Note: the PDK is modified. The flow below ran on ASAP7 with modified .lib files, in which the cells' delays, pin capacitances and power were randomly rescaled. The results are therefore not those of the original ASAP7. The other PDK files (.lef, .gds, wire RC) are unchanged.

--- src/rtl/muldiv_unit_if.sv ---
// Request/result bundle between the issue stage and the multiply/divide unit.
interface muldiv_unit_if #(
   parameter int WIDTH = 32
);
   logic             start;
   logic [1:0]       op;
   logic [WIDTH-1:0] a;
   logic [WIDTH-1:0] b;
   logic             busy;
   logic             done;
   logic [WIDTH-1:0] hi;
   logic [WIDTH-1:0] lo;
   logic [1:0]       hi_we;
   logic [1:0]       lo_we;
   logic             div_by_zero;

   modport master (
      output start, op, a, b,
      input  busy, done, hi, lo, hi_we, lo_we, div_by_zero
   );

   modport slave (
      input  start, op, a, b,
      output busy, done, hi, lo, hi_we, lo_we, div_by_zero
   );
endinterface

--- src/rtl/muldiv_unit.sv ---
// Iterative MULT/MULTU/DIV/DIVU unit feeding the HI/LO registers (34-cycle latency).
// Optional MULDIV_FAST_MULT_EN: single-cycle multiply, IDLE -> WRITE for MULT/MULTU.
module muldiv_unit #(
   parameter int WIDTH = 32
) (
   input logic          clk,
   input logic          reset,
   muldiv_unit_if.slave bus
);
   localparam int CNT_W = $clog2(WIDTH);

   generate
      if (WIDTH != 32) begin : g_width_check
         $error("muldiv_unit supports WIDTH=32 only");
      end
   endgenerate

   typedef enum logic [1:0] {IDLE, RUN, FIX, WRITE} state_t;

   state_t               state_reg, state_next;
   logic [CNT_W-1:0]     counter_reg;
   logic                 is_div_reg;
   logic                 dbz_reg;
   logic                 neg_res_reg;
   logic                 neg_rem_reg;
   logic [WIDTH-1:0]     mag_a_reg, mag_b_reg;
   logic [2*WIDTH-1:0]   acc_reg;
   logic [WIDTH-1:0]     rem_reg, quo_reg;
   logic [WIDTH-1:0]     hi_reg, lo_reg;

   logic                 a_neg, b_neg;
   logic [2*WIDTH-1:0]   acc_step, prod_fix;
   logic [WIDTH:0]       trial;
   logic                 trial_ge;
   logic [WIDTH-1:0]     trial_diff;
   logic [WIDTH-1:0]     quo_fix, rem_fix;

   // op[0]=0 selects the signed variants
   assign a_neg = ~bus.op[0] & bus.a[WIDTH-1];
   assign b_neg = ~bus.op[0] & bus.b[WIDTH-1];

   assign acc_step = {acc_reg[2*WIDTH-2:0], 1'b0}
                   + (mag_b_reg[counter_reg] ? {{WIDTH{1'b0}}, mag_a_reg} : '0);
   assign prod_fix = neg_res_reg ? -acc_reg : acc_reg;

   // Restoring step; the remainder stays below the divisor so only trial needs the extra bit
   assign trial      = {rem_reg, mag_a_reg[counter_reg]};
   assign trial_ge   = trial >= {1'b0, mag_b_reg};
   assign trial_diff = trial[WIDTH-1:0] - mag_b_reg;

   // A zero divisor leaves the dividend in the remainder; the quotient is forced to all ones
   assign quo_fix = dbz_reg ? '1 : (neg_res_reg ? -quo_reg : quo_reg);
   assign rem_fix = neg_rem_reg ? -rem_reg : rem_reg;

`ifdef MULDIV_FAST_MULT_EN
   logic [2*WIDTH-1:0] prod_fast;
   // Sign-extended operands make the modulo-2^64 product correct for both signednesses
   assign prod_fast = {{WIDTH{a_neg}}, bus.a} * {{WIDTH{b_neg}}, bus.b};
`endif

   always_comb begin
      state_next = state_reg;
      case (state_reg)
         IDLE: begin
            if (bus.start) begin
`ifdef MULDIV_FAST_MULT_EN
               state_next = bus.op[1] ? RUN : WRITE;
`else
               state_next = RUN;
`endif
            end
         end
         RUN:     if (counter_reg == '0) state_next = FIX;
         FIX:     state_next = WRITE;
         WRITE:   state_next = IDLE;
         default: state_next = IDLE;
      endcase
   end

   always_ff @(posedge clk) begin
      if (reset) begin
         state_reg   <= IDLE;
         counter_reg <= '0;
         is_div_reg  <= 1'b0;
         dbz_reg     <= 1'b0;
         neg_res_reg <= 1'b0;
         neg_rem_reg <= 1'b0;
         mag_a_reg   <= '0;
         mag_b_reg   <= '0;
         acc_reg     <= '0;
         rem_reg     <= '0;
         quo_reg     <= '0;
         hi_reg      <= '0;
         lo_reg      <= '0;
      end else begin
         state_reg <= state_next;
         case (state_reg)
            IDLE: begin
               if (bus.start) begin
                  is_div_reg  <= bus.op[1];
                  dbz_reg     <= bus.op[1] & (bus.b == '0);
                  neg_res_reg <= a_neg ^ b_neg;
                  neg_rem_reg <= a_neg;
                  mag_a_reg   <= a_neg ? -bus.a : bus.a;
                  mag_b_reg   <= b_neg ? -bus.b : bus.b;
                  counter_reg <= CNT_W'(WIDTH - 1);
                  acc_reg     <= '0;
                  rem_reg     <= '0;
                  quo_reg     <= '0;
`ifdef MULDIV_FAST_MULT_EN
                  if (!bus.op[1]) begin
                     hi_reg <= prod_fast[2*WIDTH-1:WIDTH];
                     lo_reg <= prod_fast[WIDTH-1:0];
                  end
`endif
               end
            end
            RUN: begin
               counter_reg <= counter_reg - CNT_W'(1);
               if (is_div_reg) begin
                  rem_reg <= trial_ge ? trial_diff : trial[WIDTH-1:0];
                  quo_reg <= {quo_reg[WIDTH-2:0], trial_ge};
               end else begin
                  acc_reg <= acc_step;
               end
            end
            FIX: begin
               if (is_div_reg) begin
                  hi_reg <= rem_fix;
                  lo_reg <= quo_fix;
               end else begin
                  hi_reg <= prod_fix[2*WIDTH-1:WIDTH];
                  lo_reg <= prod_fix[WIDTH-1:0];
               end
            end
            default: ;
         endcase
      end
   end

   assign bus.busy        = (state_reg != IDLE);
   assign bus.done        = (state_reg == WRITE);
   assign bus.hi_we       = {2{bus.done}};
   assign bus.lo_we       = {2{bus.done}};
   assign bus.div_by_zero = bus.done & dbz_reg;
   assign bus.hi          = hi_reg;
   assign bus.lo          = lo_reg;
endmodule

--- src/flat_wrapper.sv ---
// flat-port wrapper written by rule: the top's interface ports become plain ports
module muldiv_unit_flat 
#(
   parameter int WIDTH = 32
)
  (clk, reset, bus_start, bus_op, bus_a, bus_b, bus_busy, bus_done, bus_hi, bus_lo, bus_hi_we, bus_lo_we, bus_div_by_zero);
  muldiv_unit_if #(.WIDTH(WIDTH)) bus_i ();
  input logic clk;
  input logic reset;
  input wire logic [$bits(bus_i.start)-1:0] bus_start;
  input wire logic [$bits(bus_i.op)-1:0] bus_op;
  input wire logic [$bits(bus_i.a)-1:0] bus_a;
  input wire logic [$bits(bus_i.b)-1:0] bus_b;
  output wire logic [$bits(bus_i.busy)-1:0] bus_busy;
  output wire logic [$bits(bus_i.done)-1:0] bus_done;
  output wire logic [$bits(bus_i.hi)-1:0] bus_hi;
  output wire logic [$bits(bus_i.lo)-1:0] bus_lo;
  output wire logic [$bits(bus_i.hi_we)-1:0] bus_hi_we;
  output wire logic [$bits(bus_i.lo_we)-1:0] bus_lo_we;
  output wire logic [$bits(bus_i.div_by_zero)-1:0] bus_div_by_zero;
  assign bus_i.start = bus_start;
  assign bus_i.op = bus_op;
  assign bus_i.a = bus_a;
  assign bus_i.b = bus_b;
  assign bus_busy = bus_i.busy;
  assign bus_done = bus_i.done;
  assign bus_hi = bus_i.hi;
  assign bus_lo = bus_i.lo;
  assign bus_hi_we = bus_i.hi_we;
  assign bus_lo_we = bus_i.lo_we;
  assign bus_div_by_zero = bus_i.div_by_zero;
  muldiv_unit #(.WIDTH(WIDTH)) u_core (.clk(clk), .reset(reset), .bus(bus_i));
endmodule
--- config.mk ---
export PLATFORM = asap7
export DESIGN_NAME = muldiv_unit_flat
export DESIGN_NICKNAME = d
export VERILOG_FILES = /design/src/rtl/muldiv_unit_if.sv /design/src/rtl/muldiv_unit.sv /design/src/flat_wrapper.sv
export SDC_FILE = /design/constraint.sdc
export NUM_CORES = 1
export LEC_CHECK = 0
export ABC_AREA = 1
export BUFFER_PORTS_ARGS = -buffer_cell BUFx2_ASAP7_75t_R
export CORE_UTILIZATION = 35
export CORNER = TC
export CTS_BUF_LIST = BUFx8_ASAP7_75t_R
export DETAILED_ROUTE_END_ITERATION = 6
export PLACE_DENSITY = 0.58
export SLEW_MARGIN = 10
export SYNTH_ARGS = -nofsm -noshare
export SYNTH_HDL_FRONTEND = slang
export SYNTH_SLANG_ARGS = --single-unit
export TC_NLDM_LIB_FILES = /design/modified/asap7sc7p5t_AO_RVT_TT_nldm_211120.lib /design/modified/asap7sc7p5t_INVBUF_RVT_TT_nldm_220122.lib /design/modified/asap7sc7p5t_OA_RVT_TT_nldm_211120.lib /design/modified/asap7sc7p5t_SIMPLE_RVT_TT_nldm_211120.lib /design/modified/asap7sc7p5t_SEQ_RVT_TT_nldm_220123.lib
--- constraint.sdc ---
# times in ps, capacitances in fF
create_clock -name clk -period 485 [get_ports clk]
set_input_delay 97 -clock clk [delete_from_list [all_inputs] [get_ports clk]]
set_output_delay 97 -clock clk [all_outputs]
set_load 2 [all_outputs]
--- asap7_excerpts/config.mk ---
# Excerpt of asap7/config.mk
# The design's config.mk overrides what is set with ?=.
export DONT_USE_CELLS          = *x1p*_ASAP7* *xp*_ASAP7*
export DONT_USE_CELLS          += SDF* ICG*
export MIN_ROUTING_LAYER       ?= M2
export MIN_CLK_ROUTING_LAYER   ?= M4
export MAX_ROUTING_LAYER       ?= M7
--- asap7_excerpts/tech.lef ---
# Excerpt of asap7/lef/asap7_tech_1x_201209.lef
LAYER M2
  TYPE ROUTING ;
  DIRECTION HORIZONTAL ;
  WIDTH 0.018 ;
  PITCH 0.045 0.036 ;
END M2
LAYER M3
  TYPE ROUTING ;
  DIRECTION VERTICAL ;
  PITCH 0.036 ;
  WIDTH 0.018 ;
END M3
LAYER M4
  TYPE ROUTING ;
  DIRECTION HORIZONTAL ;
  PITCH 0.048 ;
  WIDTH 0.024 ;
END M4
LAYER M5
  TYPE ROUTING ;
  DIRECTION VERTICAL ;
  PITCH 0.048 ;
  WIDTH 0.024 ;
END M5
LAYER M6
  TYPE ROUTING ;
  DIRECTION HORIZONTAL ;
  PITCH 0.064 ;
  WIDTH 0.032 ;
END M6
LAYER M7
  TYPE ROUTING ;
  DIRECTION VERTICAL ;
  PITCH 0.064 ;
  WIDTH 0.032 ;
  TYPE ROUTING ;
  DIRECTION VERTICAL ;
END M7
# Excerpt of asap7/lef/asap7sc7p5t_28_R_1x_220121a.lef
SITE asap7sc7p5t
  CLASS CORE ;
  SIZE 0.054 BY 0.270 ;
END asap7sc7p5t
--- asap7_excerpts/setRC.tcl ---
# Excerpt of asap7/setRC.tcl
# kohm/um and fF/um, for estimates until the routed wires are extracted.
set_layer_rc -layer M2 -resistance 4.62311E-02 -capacitance 1.84542E-01
set_layer_rc -layer M3 -resistance 3.63251E-02 -capacitance 1.53955E-01
set_layer_rc -layer M4 -resistance 2.03083E-02 -capacitance 1.89434E-01
set_layer_rc -layer M5 -resistance 1.93005E-02 -capacitance 1.71593E-01
set_layer_rc -layer M6 -resistance 1.18619E-02 -capacitance 1.76146E-01
set_layer_rc -layer M7 -resistance 1.25311E-02 -capacitance 1.47030E-01
set_wire_rc -signal -resistance 3.23151E-02 -capacitance 1.73323E-01
set_wire_rc -clock -resistance 5.13971E-02 -capacitance 1.44549E-01
--- asap7_excerpts/modified/cells.lib ---
/* modified .lib: these are not the original PDK's values */
/* An excerpt, not the whole library; the values are the modified ones that the flow read. Cells:
   for some kinds of gate, the type with the most instances after synthesis of the first run. It
   also covers part of the worst setup path after synthesis of the first run. Delay tables are given
   for some arcs of that path, cut to the rows and columns near its slews and loads. Of an arc's
   conditions, only those that set its delay on the path are kept. Further tables are examples, with
   their first few index points only. All files have the units and conditions of the first.
   Everything else is left out. */
/* /design/modified/asap7sc7p5t_AO_RVT_TT_nldm_211120.lib (modified) */
library (asap7sc7p5t_AO_RVT_TT_nldm_211120) {
  delay_model : table_lookup;
  capacitive_load_unit (1,ff);
  leakage_power_unit : "1pW";
  time_unit : "1ps";
  voltage_unit : "1V";
  nom_voltage : 0.7;
  lu_table_template (delay_template_7x7_x1) {
    variable_1 : input_net_transition;
    variable_2 : total_output_net_capacitance;
  }
  cell (AOI211x1_ASAP7_75t_R) {
    area : 0.17496;
    pin (Y) {
      direction : output;
      function : "(!A1 * !B * !C) + (!A2 * !B * !C)";
      timing () {
        related_pin : "A1";
        timing_sense : negative_unate;
        timing_type : combinational;
        cell_fall (delay_template_7x7_x1) {
          index_1 ("10, 20, 40");
          index_2 ("0.72, 1.44, 2.88");
          values ( \
            "16.5714, 21.1612, 30.1175", \
            "19.0751, 23.675, 32.6708", \
            "23.4551, 28.48, 37.8626" \
          );
        }
      }
    }
    pin (A1) {
      direction : input;
      capacitance : 0.763857;
    }
    pin (A2) {
      direction : input;
      capacitance : 0.841704;
    }
    pin (B) {
      direction : input;
      capacitance : 0.819025;
    }
    pin (C) {
      direction : input;
      capacitance : 0.896697;
    }
  }
  cell (AOI21x1_ASAP7_75t_R) {
    area : 0.11664;
    leakage_power () {
      value : 88.8713;
    }
    pin (Y) {
      direction : output;
      function : "(!A1 * !B) + (!A2 * !B)";
    }
    pin (A1) {
      direction : input;
      capacitance : 1.03464;
    }
    pin (A2) {
      direction : input;
      capacitance : 0.895859;
    }
    pin (B) {
      direction : input;
      capacitance : 1.05496;
    }
  }
}
/* /design/modified/asap7sc7p5t_INVBUF_RVT_TT_nldm_220122.lib (modified) */
library (asap7sc7p5t_INVBUF_RVT_TT_nldm_211120) {
  lu_table_template (delay_template_7x7_x1) {
    variable_1 : input_net_transition;
    variable_2 : total_output_net_capacitance;
  }
  cell (BUFx2_ASAP7_75t_R) {
    area : 0.0729;
    leakage_power () {
      value : 80.4913;
    }
    pin (Y) {
      direction : output;
      function : "A";
    }
    pin (A) {
      direction : input;
      capacitance : 0.523593;
    }
  }
  cell (BUFx4f_ASAP7_75t_R) {
    area : 0.11664;
    pin (Y) {
      direction : output;
      function : "A";
      timing () {
        related_pin : "A";
        timing_sense : positive_unate;
        timing_type : combinational;
        cell_fall (delay_template_7x7_x1) {
          index_1 ("10, 20, 40, 80, 160");
          index_2 ("5.76, 11.52, 23.04");
          values ( \
            "18.5083, 22.8414, 30.8852", \
            "21.5309, 25.8533, 33.8581", \
            "26.7951, 31.1992, 39.2676", \
            "34.038, 38.5757, 46.7351", \
            "44.0143, 48.8637, 57.1897" \
          );
        }
      }
    }
    pin (A) {
      direction : input;
      capacitance : 0.984106;
    }
  }
  cell (INVx1_ASAP7_75t_R) {
    area : 0.04374;
    leakage_power () {
      value : 23.533;
    }
    pin (Y) {
      direction : output;
      function : "!A";
      timing () {
        related_pin : "A";
        timing_sense : negative_unate;
        timing_type : combinational;
        cell_rise (delay_template_7x7_x1) {
          index_1 ("10, 20, 40");
          index_2 ("0.72, 1.44, 2.88");
          values ( \
            "6.61151, 8.82808, 13.1578", \
            "8.81083, 11.6041, 16.0851", \
            "11.9243, 15.7309, 21.4594" \
          );
        }
      }
    }
    pin (A) {
      direction : input;
      capacitance : 0.626127;
    }
  }
}
/* /design/modified/asap7sc7p5t_OA_RVT_TT_nldm_211120.lib (modified) */
library (asap7sc7p5t_OA_RVT_TT_nldm_211120) {
  lu_table_template (delay_template_7x7_x1) {
    variable_1 : input_net_transition;
    variable_2 : total_output_net_capacitance;
  }
  cell (OA21x2_ASAP7_75t_R) {
    area : 0.10206;
    leakage_power () {
      value : 88.911;
    }
    pin (Y) {
      direction : output;
      function : "(A1 * B) + (A2 * B)";
      timing () {
        related_pin : "A1";
        timing_sense : positive_unate;
        timing_type : combinational;
        cell_fall (delay_template_7x7_x1) {
          index_1 ("5, 10, 20, 40");
          index_2 ("1.44, 2.88, 5.76");
          values ( \
            "24.3363, 27.8925, 33.7431", \
            "25.6191, 29.1655, 35.0249", \
            "28.1932, 31.7354, 37.5983", \
            "32.8836, 36.4503, 42.3551" \
          );
        }
      }
    }
    pin (A1) {
      direction : input;
      capacitance : 0.63234;
    }
    pin (A2) {
      direction : input;
      capacitance : 0.666776;
    }
    pin (B) {
      direction : input;
      capacitance : 0.652826;
    }
  }
}
/* /design/modified/asap7sc7p5t_SIMPLE_RVT_TT_nldm_211120.lib (modified) */
library (asap7sc7p5t_SIMPLE_RVT_TT_nldm_211120) {
  lu_table_template (delay_template_7x7_x1) {
    variable_1 : input_net_transition;
    variable_2 : total_output_net_capacitance;
  }
  power_lut_template (power_template_7x7_x1) {
    variable_1 : input_transition_time;
    variable_2 : total_output_net_capacitance;
  }
  cell (AND3x1_ASAP7_75t_R) {
    area : 0.08748;
    leakage_power () {
      value : 52.3952;
    }
    pin (Y) {
      direction : output;
      function : "(A * B * C)";
      timing () {
        related_pin : "A";
        timing_sense : positive_unate;
        timing_type : combinational;
        cell_rise (delay_template_7x7_x1) {
          index_1 ("10, 20, 40, 80");
          index_2 ("1.44, 2.88");
          values ( \
            "17.8389, 22.0592", \
            "19.6579, 23.9197", \
            "22.9477, 27.2635", \
            "27.3016, 31.6527" \
          );
        }
      }
      internal_power () {
        related_pin : "C";
        rise_power (power_template_7x7_x1) {
          index_1 ("5, 10");
          index_2 ("0.72, 1.44, 2.88");
          values ( \
            "0.0894193, 0.0933199, 0.0975124", \
            "0.0864788, 0.0902007, 0.0944183" \
          );
        }
      }
    }
    pin (A) {
      direction : input;
      capacitance : 0.454111;
    }
    pin (B) {
      direction : input;
      capacitance : 0.425822;
    }
    pin (C) {
      direction : input;
      capacitance : 0.425263;
    }
  }
  cell (FAx1_ASAP7_75t_R) {
    area : 0.20412;
    leakage_power () {
      value : 142.167;
    }
    pin (CON) {
      direction : output;
      function : "(!A * !B) + (!A * !CI) + (!B * !CI)";
      timing () {
        related_pin : "A";
        timing_sense : negative_unate;
        timing_type : combinational;
        cell_rise (delay_template_7x7_x1) {
          index_1 ("5, 10");
          index_2 ("0.72, 1.44, 2.88");
          values ( \
            "19.4293, 25.1288, 36.4655", \
            "21.0477, 26.8016, 38.1244" \
          );
        }
      }
    }
    pin (SN) {
      direction : output;
      function : "(A * B * !CI) + (A * !B * CI) + (!A * B * CI) + (!A * !B * !CI)";
    }
    pin (A) {
      direction : input;
      capacitance : 2.00966;
    }
    pin (B) {
      direction : input;
      capacitance : 2.19638;
    }
    pin (CI) {
      direction : input;
      capacitance : 1.64391;
    }
  }
  cell (NAND2x1_ASAP7_75t_R) {
    area : 0.08748;
    leakage_power () {
      value : 37.4066;
    }
    pin (Y) {
      direction : output;
      function : "(!A) + (!B)";
      timing () {
        related_pin : "B";
        timing_sense : negative_unate;
        timing_type : combinational;
        cell_rise (delay_template_7x7_x1) {
          index_1 ("10, 20");
          index_2 ("0.72, 1.44");
          values ( \
            "12.3976, 16.0657", \
            "16.2362, 20.4715" \
          );
        }
      }
    }
    pin (A) {
      direction : input;
      capacitance : 0.940674;
    }
    pin (B) {
      direction : input;
      capacitance : 0.940814;
    }
  }
  cell (NOR2x1_ASAP7_75t_R) {
    area : 0.08748;
    leakage_power () {
      value : 47.5964;
    }
    pin (Y) {
      direction : output;
      function : "(!A * !B)";
      timing () {
        related_pin : "B";
        timing_sense : negative_unate;
        timing_type : combinational;
        cell_fall (delay_template_7x7_x1) {
          index_1 ("10, 20, 40, 80");
          index_2 ("0.72, 1.44, 2.88");
          values ( \
            "6.97689, 8.88711, 12.6625", \
            "8.99522, 11.4223, 15.2976", \
            "11.7643, 15.0723, 20.1773", \
            "15.5451, 19.9896, 27.0304" \
          );
        }
      }
      internal_power () {
        related_pin : "B";
        rise_power (power_template_7x7_x1) {
          index_1 ("5, 10");
          index_2 ("0.72, 1.44, 2.88");
          values ( \
            "0.209835, 0.213947, 0.216902", \
            "0.203182, 0.20951, 0.211265" \
          );
        }
      }
    }
    pin (A) {
      direction : input;
      capacitance : 1.08147;
    }
    pin (B) {
      direction : input;
      capacitance : 1.09855;
    }
  }
  cell (OR3x1_ASAP7_75t_R) {
    area : 0.08748;
    leakage_power () {
      value : 37.5389;
    }
    pin (Y) {
      direction : output;
      function : "(A) + (B) + (C)";
      timing () {
        related_pin : "C";
        timing_sense : positive_unate;
        timing_type : combinational;
        cell_fall (delay_template_7x7_x1) {
          index_1 ("5, 10");
          index_2 ("0.72, 1.44, 2.88");
          values ( \
            "32.9935, 37.2121, 44.2232", \
            "34.3073, 38.5515, 45.5728" \
          );
        }
      }
    }
    pin (A) {
      direction : input;
      capacitance : 0.561934;
    }
    pin (B) {
      direction : input;
      capacitance : 0.525409;
    }
    pin (C) {
      direction : input;
      capacitance : 0.525681;
    }
  }
  cell (XOR2x2_ASAP7_75t_R) {
    area : 0.16038;
    leakage_power () {
      value : 126.826;
    }
    pin (Y) {
      direction : output;
      function : "(A * !B) + (!A * B)";
      timing () {
        related_pin : "A";
        timing_sense : positive_unate;
        timing_type : combinational;
        when : "!B";
        cell_fall (delay_template_7x7_x1) {
          index_1 ("10, 20, 40, 80");
          index_2 ("1.44, 2.88");
          values ( \
            "28.3908, 32.1233", \
            "31.6858, 35.4069", \
            "38.4079, 42.1311", \
            "48.7052, 52.6092" \
          );
        }
      }
    }
    pin (A) {
      direction : input;
      capacitance : 0.73667;
    }
    pin (B) {
      direction : input;
      capacitance : 0.777625;
    }
  }
}
/* /design/modified/asap7sc7p5t_SEQ_RVT_TT_nldm_220123.lib (modified) */
library (asap7sc7p5t_SEQ_RVT_TT_nldm_220123) {
  lu_table_template (delay_template_7x7) {
    variable_1 : input_net_transition;
    variable_2 : total_output_net_capacitance;
  }
  power_lut_template (passive_power_template_7x1) {
    variable_1 : input_transition_time;
  }
  cell (DFFHQNx1_ASAP7_75t_R) {
    area : 0.2916;
    leakage_power () {
      value : 160.816;
    }
    pin (QN) {
      direction : output;
      function : "IQN";
      timing () {
        related_pin : "CLK";
        timing_sense : non_unate;
        timing_type : rising_edge;
        cell_fall (delay_template_7x7) {
          index_1 ("5, 10");
          index_2 ("2.88, 5.76, 11.52");
          values ( \
            "74.86, 90.6414, 116.844", \
            "77.0675, 92.8494, 119.045" \
          );
        }
      }
    }
    pin (CLK) {
      direction : input;
      capacitance : 0.507968;
      internal_power () {
        when : "(!D * !QN)";
        fall_power (passive_power_template_7x1) {
          index_1 ("5, 10");
          values ( \
            "0.711558, 0.707302" \
          );
        }
      }
    }
    pin (D) {
      direction : input;
      capacitance : 0.59794;
    }
    ff (IQN,IQNN) {
      clocked_on : "CLK";
      next_state : "!D";
    }
  }
}
# results with the modified .lib
* Word level (Yosys, flattened, before mapping)
Cells that the tools add are included.
** Word-level totals
- Register bits :: 267
- Input bits :: 69
- Output and inout bits :: 71
- Logic and storage cells :: 73
** Cells by class
- Add/subtract/negate cells :: 8
- $lt $le $gt $ge :: 2
- Equality and inequality tests :: 7
- Muxes and demuxes :: 27
- Bitwise gates (word level) :: 6
- Reduce and logical (&&, ||, !) cells :: 10
** Operator list (count)
- 32-bit 2-to-1 mux :: 12
- 64-bit 2-to-1 mux :: 3
- 32-bit negator :: 4
- 32-bit one-hot mux with 2 select lines :: 2
- 64-bit one-hot mux with 2 select lines :: 1
- 64-bit adder :: 1
- 64-bit negator :: 1
- 33-bit by 32-bit >= comparator with 1-bit output :: 1
- 32-bit logical NOT :: 1
- 32-bit subtractor :: 1
- 1-bit binary-select mux with 5-bit select :: 2
- 5-bit one-hot mux with 2 select lines :: 1
- 2-bit one-hot mux with 4 select lines :: 1
- 5-bit by 6-bit < comparator with 1-bit output, second input constant :: 1
- 2-bit AND reduction :: 3
- 3-bit AND reduction :: 2
- 5-bit logical NOT :: 1
- 5-bit 2-to-1 mux :: 1
- 5-bit by 1-bit subtractor with 5-bit output, second input constant :: 1
- 1-bit bitwise AND :: 4
- 2-bit equality test, second input constant :: 2
- 2-bit 2-to-1 mux :: 2
- 2-bit by 1-bit inequality test with 1-bit output, second input constant :: 2
- 2-bit inequality test, second input constant :: 2
- other kinds (6) :: 8

* Depth between registers and ports, before layout
Gate-level depths: netlist of the first run.
- Depth in word-level cells :: 6
- Gate-level depth with buffers :: 28
- Mapped depth without buffers :: 27

* Least setup slack after synthesis of the first run
OpenSTA, ideal clock, no wires.
- Kind :: register to register
- Start :: register u_core.counter_reg[0]
- End :: register u_core.rem_reg[28]
- Library setup time :: 25.5 ps
- Arrival time :: 533.3 ps
- Data required time :: 459.5 ps
- Slack :: -73.9 ps
- Cell stages (with the launch flop) :: 27
- Path through :: DFFHQNx1 BUFx4f BUFx4f AND2x2 OR3x1 AOI21x1 AOI21x1 INVx1 NOR2x1 NOR2x1 NOR2x1 INVx1 FAx1 INVx1 AOI211x1 NOR2x1 AND3x1 NOR2x1 OA21x2 NOR2x1 AO21x1 AND3x1 AOI211x1 XOR2x2 NAND2x1 AOI21x1 NOR2x1
** Between the ends
- Longest elaborated chain between the ends :: 6
** RTL lines
- start, declared :: line muldiv_unit.sv:21 : logic [CNT_W-1:0] counter_reg;
- start signal, assigned :: line muldiv_unit.sv:106 : counter_reg <= CNT_W'(WIDTH - 1);
- start signal, assigned :: line muldiv_unit.sv:119 : counter_reg <= counter_reg - CNT_W'(1);
- 1-bit binary-select mux with 5-bit select (*) :: line muldiv_unit.sv:47 : assign trial = {rem_reg, mag_a_reg[counter_reg]};
- 1-bit 2-to-1 mux (implied by the code) (*) :: line muldiv_unit.sv:47
- 32-bit subtractor or 33-bit by 32-bit >= comparator with 1-bit output (tied branches) :: line muldiv_unit.sv:49, muldiv_unit.sv:48
- 32-bit 2-to-1 mux (*) :: line muldiv_unit.sv:121 : rem_reg <= trial_ge ? trial_diff : trial[WIDTH-1:0];
- 32-bit 2-to-1 mux (*) :: line muldiv_unit.sv:120 : if (is_div_reg) begin
- 32-bit one-hot mux with 2 select lines (*) :: line muldiv_unit.sv:97 : case (state_reg)
- end signal, assigned :: line muldiv_unit.sv:121
- end, declared :: line muldiv_unit.sv:28 : logic [WIDTH-1:0] rem_reg, quo_reg;
Every way passes the cells marked *; elsewhere a longest branch is shown, timed or not. The select of a mux whose other input is x is not followed.
A chain may end at the register's enable or synchronous reset.

* Worst setup path in the final report of the first run
- Start :: register u_core.counter_reg[0]
- End :: register u_core.rem_reg[16]
Same word-level chain as after synthesis.

* Use of the excerpt's cells after synthesis of the first run
** Instances and area
- INVx1 :: count 605, area of all instances 26.463 um^2
- NOR2x1 :: count 465, area of all instances 40.678 um^2
- AND3x1 :: count 379, area of all instances 33.155 um^2
- AOI21x1 :: count 268, area of all instances 31.260 um^2
- DFFHQNx1 :: count 267, area of all instances 77.857 um^2
- OA21x2 :: count 248, area of all instances 25.311 um^2
- BUFx2 :: count 153, area of all instances 11.154 um^2
- XOR2x2 :: count 127, area of all instances 20.368 um^2
- NAND2x1 :: count 43, area of all instances 3.762 um^2
- AOI211x1 :: count 24, area of all instances 4.199 um^2
- OR3x1 :: count 15, area of all instances 1.312 um^2
- FAx1 :: count 2, area of all instances 0.408 um^2
- BUFx4f :: count 2, area of all instances 0.233 um^2
- other types (23) :: count 918, area of all instances 97.394 um^2
- total :: count 3516, area of all instances 373.554 um^2

* Cell delays on the worst setup path before layout of the first run
OpenSTA, ideal clock, no wires.
** Start of the path
- Kind :: register to register
- Launch clock arrival :: 0.0 ps
** Arcs
- DFFHQNx1 :: timing arc CLK -> QN, transitions rise -> fall, input transition 0.0 ps, fanout 4, load 3.89 fF, cell delay 78.2 ps, arrival at the output 78.2 ps
- BUFx4f :: timing arc A -> Y, transitions fall -> fall, input transition 52.5 ps, fanout 10, load 8.19 fF, cell delay 30.9 ps, arrival at the output 109.1 ps
- BUFx4f :: timing arc A -> Y, transitions fall -> fall, input transition 16.3 ps, fanout 10, load 7.45 fF, cell delay 21.7 ps, arrival at the output 130.8 ps
- AND2x2 :: timing arc B -> Y, transitions fall -> fall, input transition 14.2 ps, fanout 1, load 0.53 fF, cell delay 13.4 ps, arrival at the output 144.1 ps
- OR3x1 :: timing arc C -> Y, transitions fall -> fall, input transition 4.9 ps, fanout 1, load 1.03 fF, cell delay 34.8 ps, arrival at the output 179.0 ps
- AOI21x1 :: timing arc A1 -> Y, transitions fall -> rise, input transition 16.6 ps, fanout 1, load 1.02 fF, cell delay 14.8 ps, arrival at the output 193.7 ps
- AOI21x1 :: timing arc A1 -> Y, transitions rise -> fall, input transition 20.9 ps, fanout 1, load 0.63 fF, cell delay 12.9 ps, arrival at the output 206.7 ps
- INVx1 :: timing arc A -> Y, transitions fall -> rise, input transition 21.2 ps, fanout 1, load 1.10 fF, cell delay 10.5 ps, arrival at the output 217.2 ps
- NOR2x1 :: timing arc B -> Y, transitions rise -> fall, input transition 11.9 ps, fanout 1, load 1.10 fF, cell delay 8.4 ps, arrival at the output 225.6 ps
- NOR2x1 :: timing arc B -> Y, transitions fall -> rise, input transition 10.7 ps, fanout 4, load 3.52 fF, cell delay 16.2 ps, arrival at the output 241.8 ps
- NOR2x1 :: timing arc B -> Y, transitions rise -> fall, input transition 26.6 ps, fanout 1, load 0.63 fF, cell delay 9.6 ps, arrival at the output 251.4 ps
- INVx1 :: timing arc A -> Y, transitions fall -> rise, input transition 15.2 ps, fanout 1, load 1.64 fF, cell delay 10.9 ps, arrival at the output 262.2 ps
- [... 3 more ...]
- NOR2x1 :: timing arc B -> Y, transitions fall -> rise, input transition 28.1 ps, fanout 3, load 1.72 fF, cell delay 14.6 ps, arrival at the output 331.2 ps
- AND3x1 :: timing arc A -> Y, transitions rise -> rise, input transition 18.4 ps, fanout 2, load 1.65 fF, cell delay 20.0 ps, arrival at the output 351.2 ps
- NOR2x1 :: timing arc B -> Y, transitions rise -> fall, input transition 13.6 ps, fanout 2, load 1.30 fF, cell delay 9.4 ps, arrival at the output 360.6 ps
- OA21x2 :: timing arc A1 -> Y, transitions fall -> fall, input transition 12.7 ps, fanout 3, load 2.13 fF, cell delay 28.0 ps, arrival at the output 388.6 ps
- NOR2x1 :: timing arc B -> Y, transitions fall -> rise, input transition 13.9 ps, fanout 2, load 1.79 fF, cell delay 11.8 ps, arrival at the output 400.4 ps
- AO21x1 :: timing arc A1 -> Y, transitions rise -> rise, input transition 16.1 ps, fanout 3, load 2.10 fF, cell delay 27.0 ps, arrival at the output 427.5 ps
- AND3x1 :: timing arc A -> Y, transitions rise -> rise, input transition 24.3 ps, fanout 2, load 1.85 fF, cell delay 21.6 ps, arrival at the output 449.1 ps
- AOI211x1 :: timing arc A1 -> Y, transitions rise -> fall, input transition 14.8 ps, fanout 1, load 0.74 fF, cell delay 17.9 ps, arrival at the output 466.9 ps
- XOR2x2 :: timing arc A -> Y, transitions fall -> fall, input transition 23.2 ps, fanout 1, load 0.94 fF, cell delay 31.5 ps, arrival at the output 498.4 ps
- NAND2x1 :: timing arc B -> Y, transitions fall -> rise, input transition 10.6 ps, fanout 1, load 0.90 fF, cell delay 13.5 ps, arrival at the output 511.9 ps
- AOI21x1 :: timing arc A2 -> Y, transitions rise -> fall, input transition 21.3 ps, fanout 1, load 1.10 fF, cell delay 13.3 ps, arrival at the output 525.2 ps
- NOR2x1 :: timing arc B -> Y, transitions fall -> rise, input transition 15.3 ps, fanout 1, load 0.60 fF, cell delay 8.1 ps, arrival at the output 533.3 ps
** At the end point
- Arrival time :: 533.3 ps
- Data required time :: 459.5 ps
- Slack :: -73.9 ps

# results with the modified .lib
==> flow_metrics.tcl, run 1 <==
set metrics [dict create \
    die_y_um 34.67 \
    syn_inst 3516 \
    syn_area_um2 373.6 \
    rsz0062_at_grt "true" \
    period_share 1.091 \
    fmax_ghz 1.889 \
    firstDrtPassIters 4 \
    syn_area_per_cell_um2 0.1062 \
    drive_gt1_frac 0.3286 \
    use_m2 0.2548 \
    worstSetupPathType "reg -> reg" \
    tightest_slew_ps 241.2 \
    die-area_um2 1202 \
    power_density_nw_per_um2 6933 \
    synth-xor-area-share 0.07299 \
    min_path_type "in -> reg" \
    worst-endpoint-required_ps 538 \
    cts.htree.levels 2 \
    grt_use_total 0.1075 \
    tns_ps -1896 \
    cts_tree "built" \
    n_antenna_cell 0 \
    rows 120 \
    drv_slew 0 \
    synthTopCellsByCount "605 x INVx1, 465 x NOR2x1, 379 x AND3x1" \
    syn_nets 3587 \
    synth_compound_area_frac 0.2951 \
    grt_overflow_total 0 \
    yosysMostFrequentCell "INVx1" \
    io_pins 140 \
    max-cap-violations 0 \
    final_nets 3859 \
    setup_viol 74 \
    cts_sinks 267 \
    numCtsBuffers 40 \
    clockBufferDepth 3 \
    core_region_area_um2 1057 \
    synth_comb_area_leader "simple AND/OR/NAND/NOR gates" \
    wl_per_cell_um 2.673 \
    hold_viol_final 0 \
    synth-simple-area-share 0.3169 \
    grt_start_max_net_pins 67 \
    status "complete, but fails checks" \
    start_kind "flop" \
    routed_wl_um 11010 \
    drcViolationCount 0 \
    ys_warn_count 1 \
    p_leak_nw 250.8 \
    endpoint_kind "flop" \
    crit_fanout 6 \
    die_x_um 34.67 \
    period_minus_slack_ps 529.3 \
    synth_fa_ha_area_frac 0.001795 \
    postRouteAntennaNets 0 \
    clkTransAtPathRegs_ps 13 \
    yosys-top-cells-area "DFFHQNx1 21%, NOR2x1 11%, AND3x1 8.9%, AOI21x1 8.4%, AND2x2 7.3%" \
    wl_m4_um 1066 \
    synth_cell_types 36 \
    fin_skew_ps 6.081 \
    drtIter0Drc 573 \
    async_flop_share 0 \
    grt_pass1_vias 26840 \
    start_util 0.3535 \
    synth-seq-area-share 0.2084 \
    routabilityCongestion 0.6244 \
    synth_top_cell_area_share 0.2084 \
    relSlewSlack 0.2461 \
    largest_reg_flops 64 \
    grtUsagem3 0.2172 \
    synth_flop_cell "DFFHQNx1" \
    vdd_drop_max_v 0.003040 \
    critPathArrivalTime_ps 582 \
    clock_latency_ps 73 \
    m2_length_um 4402 \
    dp_hpwl_um 8904 \
    area_delta_synth_final_pct 11.04 \
    vias 31030 \
    io_buffers 139 \
    post-place-ws_ps -56.98 \
    top_usage_layer "M2" \
    failed_checks "negative setup slack" \
    grt_util_m4 0.03171 \
    ys_seq_elements 267 \
    setup_slack_ps -44.35 \
    yosysTopAreaCell "DFFHQNx1" \
    root_buffer "BUFx8" \
    m3_length_um 5278 \
    viasPerCell 7.537 \
    grt_pass1_wl_um 15970 \
]
==> power breakdown <==
part | internal (mW) | switching [mW]
Sequential | 0.937 | 0.0428
Clock | 0.412 | 0.284
Combinational | 0.534 | 0.666
Total | 1.88 | 0.992
==> through the flow <==
step | power [mW] | hold WS, ps | instance area, um^2 | util | instances
after CTS | 2.870 | 43.47 | 413.9 | 0.3916 | 4110
after global placement | 2.182 | 72.22 | 403.1 | 0.3815 | 4037
after detailed placement | 2.186 | 71.53 | 403.1 | 0.3815 | 4037
final | 2.876 | 48.49 | 414.8 | 0.3925 | 4117
after global routing | 2.964 | 44.08 | 414.8 | 0.3925 | 4117
after floorplan | 1.923 | 69.33 | 373.8 | - | 3516
==> cell families (layout without fill, tap and decap cells) <==
family | Yosys count | in the layout
and+or+nand+nor | 1313 | 1314
AOI/OAI and AO/OA | 987 | 987
buffers and inverters | 775 | 1074
DFF | 267 | 267
xor gates and xnor gates | 170 | 170
adders and majority gates | 4 | 4
==> what timing repair did <==
item,in CTS,in global routing
cloned,1,2
setup buffers,2,5
hold buffers,0,0
pin swaps,5,26
resized for setup,5,12
endpoints found under the setup margin,63,87
==> metal layers <==
metal / vias to the layer above / part of all wire
M7: - / 0
M6: 0 / 0
M5: 0 / 0.024
M4: 199 / 0.097
M3: 1657 / 0.48
M2: 17090 / 0.40
M1: 12080 / -
==> path summary, 6_finish.rpt <==
| path | slack [ps] | cells after the start | to | from |
|---|---|---|---|---|
| worst max-delay path | -44 | 27 | u_core.rem_reg[16] | u_core.counter_reg[0] |
| worst min-delay path | 48 | 2 | u_core.mag_a_reg[0] | bus_a[0] |
| worst max register to register | -44 | 27 | u_core.rem_reg[16] | u_core.counter_reg[0] |
| worst min register to register | 72 | 1 | u_core.bus.hi[6] | u_core.bus.hi[6] |
==> layout by cell type (no fill, tap or decap), types with 42 or more instances in the layout <==
cell and instances:
AND2x2 310, AND3x1 379, AO21x1 198, AOI21x1 268
BUFx2 139, BUFx3 236, BUFx8 51, DFFHQNx1 264
INVx1 606, NAND2x1 42, NOR2x1 462, OA21x2 248
OAI21x1 131, XNOR2x2 43, XOR2x2 127
==> area by class of cell <==
cell class | count | area, um^2
Clock buffer | 51 | 8.923
Clock inverter | 19 | 1.210
Fill cell | 5686 | 642.0
Inverter | 606 | 26.62
Multi-Input combinational cell | 2475 | 257.1
Sequential cell | 267 | 77.93
Tap cell | 301 | 8.777
Timing Repair Buffer | 398 | 34.20
==> worst max-delay path, stage by stage (launching register included) <==
cell and delay [ps]:
DFFHQNx2 88, BUFx6f 25, AND2x4 15, BUFx6f 13, AOI22x1 13, AND3x1 17, INVx1 6, NAND2x1 11
AND3x1 18, NOR2x1 11, NOR2x1 11, INVx2 7, FAx1 27, INVx1 11, AOI211x1 19, NOR2x1 13
AND3x1 14, NOR2x1 10, OA21x2 27, NOR2x1 10, AO21x2 31, AOI21x1 16, INVx1 10, AOI21x1 12
XOR2x2 30, NAND2x1 15, AOI21x1 18, NOR2x1 9
Power figures use the tool's default switching activity.
==> inputs of run 2 (changes only) <==
--- a/config.mk
+++ b/config.mk
@@ -6,7 +6,7 @@
 export NUM_CORES = 1
 export LEC_CHECK = 0
 export ABC_AREA = 1
-export BUFFER_PORTS_ARGS = -buffer_cell BUFx2_ASAP7_75t_R
+export BUFFER_PORTS_ARGS = -buffer_cell BUFx4_ASAP7_75t_R
 export CORE_UTILIZATION = 35
 export CORNER = TC
 export CTS_BUF_LIST = BUFx8_ASAP7_75t_R
# results with the modified .lib
==> run 2 against run 1 <==
Effect of this change:
- the run still ends with negative setup slack unresolved
- register-to-register slack worse by 10 ps
- cell count hardly changed
- sequential share of layout area is 0.18 points lower
- routed wire length is 0.62% higher
- sequential cell count stayed put
- global-route usage is 0.076 points higher
- critical path depth is 3 lower
- combinational power hardly changed
- total power is 0.37% higher
- sequential power hardly changed
- worst setup slack worse by 10 ps
- critical path type unchanged
==> flow_metrics.tcl, run 2 (synthesized netlist as in run 1, its figures left out) <==
set metrics [dict create \
    whs_endpoint "u_core.mag_a_reg[0]" \
    period_minus_slack_ps 539.6 \
    mostFrequentLayoutCell "INVx1" \
    tns_ps -2518 \
    critPathArrivalTime_ps 585 \
    status "complete, but fails checks" \
    io_buffers 139 \
    area_delta_synth_final_pct 12.13 \
    setup_viol 80 \
    wl_per_cell_um 2.688 \
    core_region_area_um2 1057 \
    setup_slack_ps -54.57 \
    dp_hpwl_um 8954 \
    max-cap-violations 0 \
    worst-endpoint-required_ps 530 \
    numCtsBuffers 39 \
    drtIter0Drc 584 \
    worstSetupPathType "reg -> reg" \
    die_x_um 34.67 \
    start_util 0.3535 \
    timing.rr.start "u_core.counter_reg[0]" \
    grt_start_max_net_pins 84 \
    routed_wl_um 11070 \
    period_share 1.113 \
    n_antenna_cell 0 \
    io_pins 140 \
    drv_slew 0 \
    clock_latency_ps 74 \
    vias 31110 \
    tightest_slew_ps 297.7 \
    power_density_nw_per_um2 6891 \
    grt_overflow_total 0 \
    rows 120 \
    r2r_cells 24 \
    grt_pass1_vias 26950 \
    hold_depth 2 \
    routabilityCongestion 0.6309 \
    grt_pass1_wl_um 16080 \
    failed_checks "negative setup slack" \
    die_y_um 34.67 \
    layout.cells.non_filler 4119 \
    dpl.cell_count 4031 \
    grt_use_total 0.1082 \
    min_path_type "in -> reg" \
    vdd_drop_max_v 0.003513 \
    r2r_slack_ps -55 \
    fin_skew_ps 6.905 \
    cts.htree.levels 2 \
    final_cell_mix "609 x INVx1, 463 x NOR2x1, 378 x AND3x1" \
    final_nets 3858 \
    cts_sinks 267 \
    drcViolationCount 0 \
    root_buffer "BUFx8" \
    firstDrtPassIters 5 \
    largest_reg_flops 64 \
    clkTransAtPathRegs_ps 13 \
    relSlewSlack 0.06968 \
    fmax_ghz 1.853 \
    clockBufferDepth 3 \
    worst_r2r_endpoint "u_core.acc_reg[35]" \
    die-area_um2 1202 \
    hold_viol_final 0 \
    crit_fanout 35 \
    cts_tree "built" \
    postRouteAntennaNets 0 \
    endpoint_kind "flop" \
    hold-worst-slack_ps 53.68 \
    start_kind "flop" \
    rsz0062_at_grt "true" \
    viasPerCell 7.553 \
    drive_gt1_frac 0.3279 \
    p_leak_nw 256.7 \
    hp-start "bus_a[0]" \
    crit_start "u_core.counter_reg[0]" \
]
run 2: how the worst max path moves through the flow:
| stage | cells after the start | endpoint | slack [ps] |
|---|---|---|---|
| after global routing | 25 | u_core.rem_reg[28] | -70 |
| after detailed placement | 25 | u_core.rem_reg[28] | -63 |
| final | 24 | u_core.acc_reg[35] | -55 |
| after global placement | 25 | u_core.rem_reg[28] | -62 |
| after floorplan | 26 | u_core.rem_reg[28] | -66 |
| after CTS | 24 | u_core.acc_reg[35] | -46 |
run 2: per-layer routing:
layer / part of all wire / wire length, um / vias to the layer above / global-route usage
M7: 0 / 0 / - / 0
M6: 0.00027 / 3 / 2 / 0.0003076
M5: 0.026 / 284 / 2 / 0.01922
M4: 0.093 / 1029 / 204 / 0.02577
M3: 0.48 / 5293 / 1584 / 0.2173
M2: 0.40 / 4463 / 17240 / 0.2630
M1: - / - / 12080 / -
run 2: critical path, cell delays in order, from the launching register on:
cell and delay [ps]:
DFFHQNx2 88, BUFx3 28, INVx2 8, BUFx3 15
BUFx6f 19, NOR2x1 11, OAI21x1 14, AND3x1 17
INVx1 7, AOI21x1 10, AND2x2 18, NOR2x2 13
BUFx10 25, AOI21x1 29, NOR2x1 15, AND2x2 17
AOI21x1 23, OAI21x1 21, INVx1 12, OAI21x1 23
BUFx3 23, AND2x2 13, NOR3x1 9, OAI21x1 12
AOI21x1 16
run 2: layout make-up:
| type | count | area, um^2 |
|---|---|---|
| Timing Repair Buffer | 398 | 38.65 |
| Fill cell | 5681 | 637.9 |
| Inverter | 606 | 26.64 |
| Clock inverter | 25 | 1.589 |
| Multi-Input combinational cell | 2475 | 257.1 |
| Sequential cell | 267 | 77.93 |
| Clock buffer | 47 | 8.223 |
| Tap cell | 301 | 8.777 |
run 2: power by group:
part | total [mW] | switching [mW] | internal (mW)
Clock | 0.677 | 0.291 | 0.386
Combinational | 1.23 | 0.671 | 0.559
Sequential | 0.980 | 0.0427 | 0.937
Total | 2.89 | 1.00 | 1.88
run 2: metrics by stage:
step           utilization  cell area (um^2)  setup slack, ps  power [mW]
2_1_floorplan            -             373.8           -65.77       1.923
3_3_place_gp        0.3851             407.0           -61.63       2.203
3_5_place_dp        0.3851             407.0           -63.08       2.206
4_1_cts             0.3959             418.4           -45.75       2.882
5_1_grt             0.3964             418.9           -70.34       2.969
6_report            0.3964             418.9           -54.57       2.887
run 2: timing repair:
| action | in CTS | in global routing |
|---|---|---|
| gates resized for setup | 14 | 4 |
| pin swaps | 22 | 33 |
| endpoints found under the setup margin | 63 | 89 |
| cloned | 3 | 0 |
| hold buffers | 0 | 0 |
| setup buffers | 9 | 4 |
==> inputs of run 3 (changes only) <==
--- a/config.mk
+++ b/config.mk
@@ -7,11 +7,13 @@
 export LEC_CHECK = 0
 export ABC_AREA = 1
 export BUFFER_PORTS_ARGS = -buffer_cell BUFx4_ASAP7_75t_R
+export CORE_MARGIN = 1
 export CORE_UTILIZATION = 35
 export CORNER = TC
 export CTS_BUF_LIST = BUFx8_ASAP7_75t_R
 export DETAILED_ROUTE_END_ITERATION = 6
 export PLACE_DENSITY = 0.58
+export REMOVE_ABC_BUFFERS = 1
 export SLEW_MARGIN = 10
 export SYNTH_ARGS = -nofsm -noshare
 export SYNTH_HDL_FRONTEND = slang
# results with the modified .lib
==> run 3 against run 2 <==
Effect of this change:
- the flow still finishes with violations (negative setup slack)
- utilization increased by 0.063 points
- largest cell class unchanged
- fmax rose by 3.3%
- sequential cell count is the same
- critical endpoint is now u_core.rem_reg[28]
- cell count is 0.12% lower
- clock-buffer cell count unchanged
- largest power group unchanged
==> flow_metrics.tcl, run 3 (synthesized netlist as in run 1, its figures left out) <==
set metrics [dict create \
    post-place-ws_ps -47.04 \
    tns_ps -1394 \
    io_buffers 139 \
    wl_per_cell_um 2.471 \
    p_comb_frac 0.428 \
    largest_reg_flops 64 \
    max_stage_delay_ps 75 \
    dp_hpwl_um 8173 \
    status "complete, but fails checks" \
    start_kind "flop" \
    start_util 0.3535 \
    endpoint_kind "flop" \
    clockBufferDepth 3 \
    root_buffer "BUFx8" \
    area_delta_synth_final_pct 12.31 \
    die-area_um2 1202 \
    fillers 5572 \
    p_leak_nw 257.5 \
    routabilityCongestion 0.6138 \
    worstSetupPathType "reg -> reg" \
    core_region_area_um2 1057 \
    mostFrequentLayoutCell "INVx1" \
    worst-endpoint-required_ps 539 \
    max-cap-violations 0 \
    p_int_mw 1.873 \
    firstDrtPassIters 4 \
    p_clk_frac 0.228 \
    n_antenna_cell 0 \
    power_switching_mw 0.9642 \
    hold_viol_final 0 \
    clock_latency_ps 71 \
    rows 120 \
    design_area_um2 419.6 \
    final_cell_mix "605 x INVx1, 461 x NOR2x1, 373 x AND3x1" \
    postPlaceCellArea_um2 407.9 \
    die_y_um 34.67 \
    grt_overflow_total 0 \
    drv_slew 0 \
    relSlewSlack 0.2447 \
    clkTransAtPathRegs_ps 13 \
    power_density_nw_per_um2 6764 \
    drtIter0Drc 427 \
    viasPerCell 7.303 \
    period_minus_slack_ps 522.1 \
    failed_checks "negative setup slack" \
    cts_sinks 267 \
    grt_pass1_vias 26630 \
    rsz0062_at_grt "true" \
    crit_top_cell "NOR2x1" \
    hold_buffers 0 \
    seqCellArea_um2 77.93 \
    final_nets 3859 \
    vias 30050 \
    path_buf_inv 5 \
    postRouteAntennaNets 0 \
    grt_use_total 0.09993 \
    r2r_slack_ps -37 \
    period_share 1.077 \
    multi_input_area_um2 257.9 \
    seq_power_share 0.344 \
    grt_start_max_net_pins 73 \
    setup_slack_ps -37.13 \
    io_pins 140 \
    crit_fanout 17 \
    cts.htree.levels 2 \
    vdd_drop_max_v 0.002506 \
    drive_gt1_frac 0.3304 \
    tightest_slew_ps 241.7 \
    critPathArrivalTime_ps 576 \
    fin_skew_ps 5.813 \
    numCtsBuffers 38 \
    swShare 0.3398 \
    routed_wl_um 10170 \
    cts_tree "built" \
    critPathSlowestCell "DFFHQNx2" \
    critical_path.top_delay_family "simple AND/OR/NAND/NOR gates" \
    finalPower_mw 2.838 \
    drcViolationCount 0 \
    fmax_ghz 1.915 \
    min_path_type "in -> reg" \
    grt_pass1_wl_um 15100 \
    setup_viol 61 \
    die_x_um 34.67 \
]
-- run 3: cell count changes in the layout (fill, tap and decap cells not counted), moves of 3 or more --
cell,delta
BUFx6f,+8
BUFx3,-6
AND3x1,-5
INVx1,-4
AND3x4,+3
INVx4,-3
-- run 3: final cells by class --
type,instances,area share
repair buffers,400,0.09306
inverters,606,0.06356
multi-input cells,2475,0.6147
flip-flops and latches,267,0.1857
well taps,301,0.02092
clock buffers,47,0.01960
clock inverters,18,0.002433
-- run 3: worst paths after layout --
kind	start	end	cells past startpoint
max	u_core.counter_reg[0]	u_core.rem_reg[28]	26
min	bus_b[0]	u_core.mag_b_reg[0]	2
max reg2reg	u_core.counter_reg[0]	u_core.rem_reg[28]	26
min reg2reg	u_core.bus.lo[20]	u_core.bus.lo[20]	1
-- run 3: what timing repair did --
action / 4_1_cts / 5_1_grt
pin swaps: 6 / 14
setup buffers: 5 / 3
gates resized for setup: 18 / 8
cloned: 1 / 0
endpoints found under the setup margin: 62 / 79
-- run 3: power groups by stage --
stage / sequential [mW] / clock, mW / combinational [mW]
2_1_floorplan: 1.02 / 0 / 0.840
3_3_place_gp: 0.999 / 0 / 1.20
3_5_place_dp: 0.999 / 0 / 1.21
4_1_cts: 0.977 / 0.655 / 1.21
5_1_grt: 0.979 / 0.680 / 1.27
6_report: 0.976 / 0.648 / 1.21
-- run 3: per-stage QoR --
| step | utilization | hold slack [ps] | instances |
|---|---|---|---|
| floorplan | - | 68.59 | 3347 |
| global placement | 0.3860 | 71.74 | 4040 |
| detailed placement | 0.3860 | 71.69 | 4040 |
| CTS | 0.3963 | 47.31 | 4111 |
| finish | 0.3970 | 53.88 | 4114 |
| global route | 0.3970 | 47.11 | 4114 |
-- run 3: worst reg2reg max path: stages (launching register included) --
cell and delay, ps:
DFFHQNx2 75, BUFx6f 25, BUFx6f 21, AND2x4 11, OR3x1 32, AND3x1 11, INVx1 6, NAND2x1 9
AND3x1 12, NOR2x1 12, NOR2x1 9, INVx1 9, FAx1 21, INVx1 11, AOI211x1 22, NOR2x1 13
AND3x2 21, NOR2x1 9, OA21x2 29, NOR2x1 11, AO21x1 27, AND3x2 24, AOI211x1 18, XOR2x2 32
NAND2x1 14, AOI21x1 14, NOR2x1 8
-- run 3: layer usage --
layer / wire length (um) / up-vias / part of all wire / GRT usage
M7: 1 / - / 0.000098 / 0
M6: 0 / 2 / 0 / 0
M5: 208 / 2 / 0.020 / 0.01596
M4: 878 / 170 / 0.086 / 0.02433
M3: 4815 / 1349 / 0.47 / 0.1993
M2: 4263 / 16450 / 0.42 / 0.2459
M1: - / 12080 / - / -
